==> src/rtl/rshift_pkg.sv <==
// Shared types and constants for the right-shift request controller.
// Optional feature macro: RSHIFT_CTRL_STICKY_EN (adds a per-request sticky bit).
package rshift_pkg;

    localparam int RSHIFT_WIDTH = 4;
    localparam int RSHIFT_SEL_W = 2;

    // One queued shift request in its canonical layout.
    typedef struct packed {
        logic [RSHIFT_WIDTH-1:0] data;
        logic [RSHIFT_SEL_W-1:0] amt;
`ifdef RSHIFT_CTRL_STICKY_EN
        logic                    sticky;
`endif
    } rshift_req_t;

    // Output holding register state: empty or holding a result.
    typedef enum logic {
        ST_EMPTY = 1'b0,
        ST_FULL  = 1'b1
    } rshift_state_t;

endpackage

==> src/rtl/rshift_req_fifo.sv <==
// Generic DEPTH x ENTRY_W synchronous FIFO with a combinational head view.
// The head reads zero while empty; all entries clear on reset.
module rshift_req_fifo #(
    parameter int DEPTH   = 2,
    parameter int ENTRY_W = 6
) (
    input  logic                     clk,
    input  logic                     rst_n,
    input  logic                     push,
    input  logic [ENTRY_W-1:0]       push_entry,
    input  logic                     pop,
    output logic [ENTRY_W-1:0]       head,
    output logic [$clog2(DEPTH):0]   count
);

    localparam int PTR_W = $clog2(DEPTH);
    localparam logic [PTR_W-1:0] PTR_ONE = 1;
    localparam logic [PTR_W:0]   CNT_ONE = 1;

    logic [ENTRY_W-1:0] mem [DEPTH];
    logic [PTR_W-1:0]   wr_ptr;
    logic [PTR_W-1:0]   rd_ptr;

    // Storage, pointers and occupancy; pointers wrap naturally at DEPTH.
    always_ff @(posedge clk or negedge rst_n) begin
        if (!rst_n) begin
            wr_ptr <= '0;
            rd_ptr <= '0;
            count  <= '0;
            for (int i = 0; i < DEPTH; i++) begin
                mem[i] <= '0;
            end
        end else begin
            if (push) begin
                mem[wr_ptr] <= push_entry;
                wr_ptr      <= wr_ptr + PTR_ONE;
            end
            if (pop) begin
                rd_ptr <= rd_ptr + PTR_ONE;
            end
            case ({push, pop})
                2'b10:   count <= count + CNT_ONE;
                2'b01:   count <= count - CNT_ONE;
                default: count <= count;
            endcase
        end
    end

    assign head = (count != '0) ? mem[rd_ptr] : '0;

endmodule

==> src/rtl/rshift_req_ctrl.sv <==
// Registered front end for the 4-bit combinational right barrel shifter.
// Requests are queued in a small FIFO, the FIFO head drives the shifter and
// the shifter result is captured into a holding register with valid/ready.
// Optional feature macro: RSHIFT_CTRL_STICKY_EN (adds out_sticky).
module rshift_req_ctrl
    import rshift_pkg::*;
#(
    parameter int WIDTH = RSHIFT_WIDTH,
    parameter int SEL_W = RSHIFT_SEL_W,
    parameter int DEPTH = 2
) (
    input  logic             clk,
    input  logic             rst_n,
    input  logic             in_valid,
    output logic             in_ready,
    input  logic [WIDTH-1:0] in_data,
    input  logic [SEL_W-1:0] in_amt,
    output logic [WIDTH-1:0] sh_data,
    output logic [SEL_W-1:0] sh_sel,
    input  logic [WIDTH-1:0] sh_result,
    output logic             out_valid,
    input  logic             out_ready,
    output logic [WIDTH-1:0] out_data,
`ifdef RSHIFT_CTRL_STICKY_EN
    output logic             out_sticky,
`endif
    output logic             busy
);

    localparam int CNT_W = $clog2(DEPTH) + 1;
    localparam logic [CNT_W-1:0] CNT_FULL = CNT_W'(DEPTH);
`ifdef RSHIFT_CTRL_STICKY_EN
    localparam int STICKY_W = 1;
`else
    localparam int STICKY_W = 0;
`endif
    localparam int ENTRY_W = WIDTH + SEL_W + STICKY_W;

    logic [ENTRY_W-1:0] push_entry;
    logic [ENTRY_W-1:0] head;
    logic [CNT_W-1:0]   count;
    logic               push;
    logic               load;
    rshift_state_t      state_q;
    rshift_state_t      state_d;
    logic [WIDTH-1:0]   out_data_p1;

`ifdef RSHIFT_CTRL_STICKY_EN
    logic               out_sticky_p1;

    // True when any bit below the shift amount is set, i.e. lost by the shift.
    function automatic logic shifted_out_any(input logic [WIDTH-1:0] d,
                                             input logic [SEL_W-1:0] a);
        logic any;
        any = 1'b0;
        for (int i = 0; i < WIDTH; i++) begin
            if (i < int'(a)) begin
                any = any | d[i];
            end
        end
        return any;
    endfunction

    assign push_entry = {in_data, in_amt, shifted_out_any(in_data, in_amt)};
`else
    assign push_entry = {in_data, in_amt};
`endif

    // in_ready is forced low during reset and never looks at a same-cycle pop.
    assign in_ready = rst_n && (count != CNT_FULL);
    assign push     = in_valid && in_ready;
    assign out_valid = (state_q == ST_FULL);
    assign load     = (count != '0) && (!out_valid || out_ready);

    rshift_req_fifo #(
        .DEPTH   (DEPTH),
        .ENTRY_W (ENTRY_W)
    ) u_fifo (
        .clk        (clk),
        .rst_n      (rst_n),
        .push       (push),
        .push_entry (push_entry),
        .pop        (load),
        .head       (head),
        .count      (count)
    );

    assign sh_sel  = head[STICKY_W +: SEL_W];
    assign sh_data = head[STICKY_W + SEL_W +: WIDTH];

    // Holding register state update.
    always_ff @(posedge clk or negedge rst_n) begin
        if (!rst_n) begin
            state_q <= ST_EMPTY;
        end else begin
            state_q <= state_d;
        end
    end

    // Next state: fill on load, empty when drained with nothing new to load.
    always_comb begin
        state_d = state_q;
        case (state_q)
            ST_EMPTY: if (load) state_d = ST_FULL;
            ST_FULL:  if (out_ready && !load) state_d = ST_EMPTY;
            default:  state_d = ST_EMPTY;
        endcase
    end

    // ---- stage p1: capture shifter result; hold it until the next load ----
    always_ff @(posedge clk or negedge rst_n) begin
        if (!rst_n) begin
            out_data_p1 <= '0;
        end else if (load) begin
            out_data_p1 <= sh_result;
        end
    end

`ifdef RSHIFT_CTRL_STICKY_EN
    // Sticky flag travels with its result under the same load/hold rule.
    always_ff @(posedge clk or negedge rst_n) begin
        if (!rst_n) begin
            out_sticky_p1 <= 1'b0;
        end else if (load) begin
            out_sticky_p1 <= head[0];
        end
    end

    assign out_sticky = out_sticky_p1;
`endif

    assign out_data = out_data_p1;
    assign busy     = (count != '0) || out_valid;

endmodule

==> config.mk <==
export PLATFORM = asap7
export DESIGN_NAME = rshift_req_ctrl
export DESIGN_NICKNAME = d
export VERILOG_FILES = /design/src/rtl/rshift_pkg.sv /design/src/rtl/rshift_req_fifo.sv /design/src/rtl/rshift_req_ctrl.sv
export SDC_FILE = /design/constraint.sdc
export NUM_CORES = 1
export LEC_CHECK = 0
export BUFFER_PORTS_ARGS = -buffer_cell BUFx2_ASAP7_75t_R
export CAP_MARGIN = 10
export CORE_ASPECT_RATIO = 0.75
export CORE_UTILIZATION = 50
export CORNER = TC
export CTS_BUF_LIST = BUFx16f_ASAP7_75t_R
export CTS_CLUSTER_DIAMETER = 40
export DETAILED_ROUTE_END_ITERATION = 10
export PLACE_DENSITY = 0.86
export REMOVE_ABC_BUFFERS = 1
export SYNTH_ARGS = -nofsm -noshare
export SYNTH_HDL_FRONTEND = slang
export SYNTH_SLANG_ARGS = --single-unit
export TNS_END_PERCENT = 30
==> constraint.sdc <==
# times in ps, capacitances in fF
create_clock -name clk -period 487 [get_ports clk]
set_clock_uncertainty 20 [all_clocks]
set_input_delay 121.75 -clock clk [delete_from_list [all_inputs] [get_ports clk]]
set_output_delay 121.75 -clock clk [all_outputs]
set_load 5 [all_outputs]
After elaboration in Yosys (flattened, before gate mapping) --
Cells that the tools add are included.
Word-level totals: register bits 21, input bits 14, output and inout bits 13, word-level logic and storage cells 42
Cells by class: add/sub/neg operators 4, magnitude comparators 3, equality and inequality tests 3, multiplexer cells 11, bitwise logic cells 3, reduce and logical (&&, ||, !) cells 11
Operator list (count):
- 6-bit 2-to-1 mux | 5
- 12-bit bitwise mux | 1
- 6-bit demux with 1-bit select | 1
- 1-bit logical AND | 5
- 2-bit greater-or-equal comparator (second input constant) | 2
- 1-bit inverter with 2-bit output | 2
- 2-bit case mux with 2 select lines | 1
- 2-bit nonzero test | 2
- 1-bit adder (second input constant) | 2
- 2-bit by 1-bit adder with 2-bit output (second input constant) | 1
- 2-bit by 1-bit equality test with 1-bit output (second input constant) | 1
- 2-bit equality test (second input constant) | 1
- 1-bit logical NOT | 2
- 1-bit logical OR | 2
- 2-bit by 1-bit < comparator with 1-bit output (second input constant) | 1
- 1-bit 2-to-1 mux | 2
- 2-bit inequality test (second input constant) | 1
- 1-bit case mux with 2 select lines | 1
- 2-bit by 1-bit subtractor with 2-bit output (second input constant) | 1
- 1-bit inverter | 1

Logic depth before layout (Yosys ltp) --
depth after elaboration 7, depth in mapped cells 5, depth with buffers taken out 4

Cells and area by module --
Synthesis repeated with hierarchy kept, for this count alone.
Unflattened totals: cell total of the unflattened synthesis 110, area, all modules 16.577 um^2
By module, submodules not included:
- rshift_req_fifo | times used 1, cells each 79, area an instance 11.854 um^2
- rshift_req_ctrl | times used 1, cells each 31, area an instance 4.724 um^2

Worst setup path before layout --
OpenSTA, ideal clock, no wires.
kind register to output, start reg u_fifo.rd_ptr, end out sh_data[2], arrival time 165.6 ps, required time 345.2 ps, setup slack 179.6 ps, cell stages (with the launch flop) 4, cells stage by stage DFFASRHQNx1 > BUFx2 > NAND2x1 > OA211x2
On the way: cells in the longest elaborated chain, start to end 5
RTL lines:
- start: declaration | line rshift_req_fifo.sv:22 | logic [PTR_W-1:0] rd_ptr;
- start signal: assignment | line rshift_req_fifo.sv:39 | rd_ptr <= rd_ptr + PTR_ONE;
- 1-bit inverter with 2-bit output (not written as such) | line rshift_req_fifo.sv:49 | assign head = (count != '0) ? mem[rd_ptr] : '0;
- 6-bit 2-to-1 mux (not written as such) (3 in a row) | line rshift_req_fifo.sv:49
- 6-bit 2-to-1 mux | line rshift_req_fifo.sv:49
- end: declaration | line rshift_req_ctrl.sv:18 | output logic [WIDTH-1:0] sh_data,
Every way passes these cells. The select of a mux whose other input is x is not followed.

Worst setup path after layout --
start reg u_fifo.count[0], end out sh_sel[1]
On the way: cells in the longest elaborated chain, start to end 2
RTL lines:
- start: declaration | line rshift_req_fifo.sv:13 | output logic [$clog2(DEPTH):0] count
- start signal: assignment | line rshift_req_fifo.sv:42 | 2'b10: count <= count + CNT_ONE;
- start signal: assignment | line rshift_req_fifo.sv:43 | 2'b01: count <= count - CNT_ONE;
- start signal: assignment | line rshift_req_fifo.sv:44 | default: count <= count;
- 2-bit nonzero test | line rshift_req_fifo.sv:49
- 6-bit 2-to-1 mux | line rshift_req_fifo.sv:49
- end: declaration | line rshift_req_ctrl.sv:19 | output logic [SEL_W-1:0] sh_sel,
Every way passes these cells.

==> flow_summary_export.csv <==
group,metric,value,unit
clock_tree,clk_latency,36,ps
logic_synthesis,netlist_area,15.5,um^2
timing,final_max_slew_viol_count,0,
final_layout,fillers,142,
timing,period_share,77.4,%
worst_setup_path,start_kind,"register",
logic_synthesis,yosysUniqueCellTypes,20,
routing,routed_wl,276,um
clock_tree,cts_tree,"built",
grt,grt_max_degree,24,
worst_setup_path,cp.required,345,ps
clock_tree,h-tree-depth,1,
routing,first_iter_violations,39,
hold_path,min-delay-start,"u_fifo.mem[5]",
routing,firstDrtPassIters,2,
worst_setup_path,worstSetupEndpointType,"primary output",
logic_synthesis,synth_top_area_share,51.4,%
routing,detail_route.vias_per_cell,5.71,
timing,fmax,2.65,GHz
final_layout,seqCellArea,7.96,um^2
die,die_area,57.5,um^2
die,coreArea,29.2,um^2
timing,worst_slew_pin_slew,119,ps
die,dieHeight,6.82,um
place,dp_hpwl,206,um
clock_tree,cts.clk_slew.worst_paths,10,ps
die,floorplan.rows,17,
final_layout,area_growth,29.1,%
power,leakagePower,0.0130,uW
final_layout,utilization,68.4,%
routing,drc,0,
timing,finalHoldViolations,0,
final_layout,fin_nets,167,
final_layout,final_common_cell,"BUFx2",
clock_tree,cts_buffers,3,
grt,grt.overflow.total,0,
hold_path,hold_path.class,"register to register",
timing,setup_tns,0,ps
worst_setup_path,path_class,"register to primary output",
die,initial_core_util,53.0,%
final_layout,multi_input_area,6.49,um^2
final_layout,antenna_cells,0,
final_layout,drive_above_1_share,40.1,%
timing,maxSlewHeadroom,62.8,%
logic_synthesis,synth.area.top_cells,"DFFASRHQNx1 51%, NAND2x1 7.9%, NOR2x1 6.8%",
logic_synthesis,yosys_warnings,1,
worst_setup_path,crit_start,"u_fifo.count[0]",
place,gp_congestion,0.463,
clock_tree,postCtsResizedCells,0,
timing,rsz0062_at_grt,"false",
grt,grt_usage,6.49,%
place,portBuffers,26,
clock_tree,cts_hold_buffers,0,
routing,wl_per_cell,1.48,um
timing,finalSetupViolCount,0,
timing,period_needed,377,ps
die,num_io_pins,27,
routing,via_count,1062,
power,max-vdd-ir-drop,3.80,mV
logic_synthesis,synth-seq-area-share,51.4,%
die,die_w,8.43,um
logic_synthesis,ys_seq_elements,21,
worst_setup_path,arrival,235,ps
grt,grt_pass1_vias,1078,
clock_tree,cts_setup_buffers,0,
logic_synthesis,postSynthCellCount,104,
worst_setup_path,r2r-start,"u_fifo.count[0]",
clock_tree,cts_sinks,21,
power,p_per_area,16700,mW/mm^2
worst_setup_path,crit_fanout,8,
final_layout,final_cell_mix,"26 x BUFx2, 21 x DFFASRHQNx1, 21 x TIEHIx1",
logic_synthesis,synth_area_leader_cell,"DFFASRHQNx1",
clock_tree,clockBufferDepth,2,
routing,ant_nets,0,
run_status,status,"finished, final reports clean",
grt,grt_pass1_wl,457,um
flow_run,maxCapViolCount,0,
clock_tree,cts_root_buf,"BUFx16f",
logic_synthesis,synth.avg_cell_area,0.149,um^2
-- worst paths after layout --
kind / slack, ps / end / depth (start not counted)
setup / recovery: 110 / sh_sel[1] / 3
hold / removal: 51 / u_fifo.mem[5] / 2
setup reg to reg: 254 / u_fifo.rd_ptr / 3
hold reg to reg: 51 / u_fifo.mem[5] / 2
max in group asynchronous: 338 / u_fifo.mem[7] / 2
min in group asynchronous: 88 / u_fifo.mem[5] / 2
-- kinds of logic (layout without fill, tap and decap cells) --
logic type	count (synthesis)	in the layout	share of synthesized area, %
buffers and inverters	17	45	6.49
other	1	21	0.282
AND/OR/NAND/NOR	34	34	19.6
flip-flops	21	21	51.4
XOR/XNOR	3	3	3.10
AO/OA/AOI/OAI	28	28	19.2
-- worst max-delay path, cell delays in order (launching register included) --
cell and delay (ps):
DFFASRHQNx1 84, NAND2x1 49, OA211x2 37, BUFx2 28
-- registers in the layout, indices dropped and copies added (netlist names) --
name / flops
out_data: 4
out_valid: 1
u_fifo.count: 2
u_fifo.mem: 12
u_fifo.rd_ptr: 1
u_fifo.wr_ptr: 1
-- metal layers --
metal,vias up,global-route usage [%],wire [um]
M2,565,13.3,86
M5,0,3.27,18
M4,22,1.56,28
M6,0,0,0
M3,68,13.8,142
M1,407,-,-
M7,-,0,0
-- per-stage QoR --
step / worst slack (ps) / hold slack, ps / instances / area (um^2) / power [uW]
3_3_place_gp: 147 / 50.5 / 182 / 19.0 / 270
5_1_grt: 104 / 52.7 / 186 / 20.0 / 345
2_1_floorplan: 182 / 49.0 / 121 / 16.0 / 239
3_5_place_dp: 141 / 50.1 / 182 / 19.0 / 273
4_1_cts: 110 / 50.6 / 186 / 20.0 / 336
6_report: 110 / 50.7 / 186 / 20.0 / 334
-- cell usage after synthesis (all sizes together) --
library cell / count
NAND2: 14
AO211: 1
AND3: 1
AND2: 3
DFFASRHQN: 21
XOR2: 2
INV: 14
TIEHI: 1
OR3: 2
XNOR2: 1
NOR2: 12
AO21: 12
OA21: 8
BUF: 3
OA211: 7
OR2: 2
-- where the power goes --
part / switching (uW) / internal, uW / total (uW)
Clock: 18.9 / 43.2 / 62.0
Sequential: 28.9 / 88.5 / 117
Combinational: 79.8 / 75.2 / 155
-- layout make-up --
class	instances	area share, %
Tie cell	21	4.59
Tap cell	34	4.96
Clock inverter	1	0.292
Multi-Input combinational cell	65	32.4
Sequential cell	21	39.8
Timing Repair Buffer	27	9.91
Clock buffer	3	4.81
Inverter	14	3.21
Note: power is estimated with default switching activity, not from simulation.
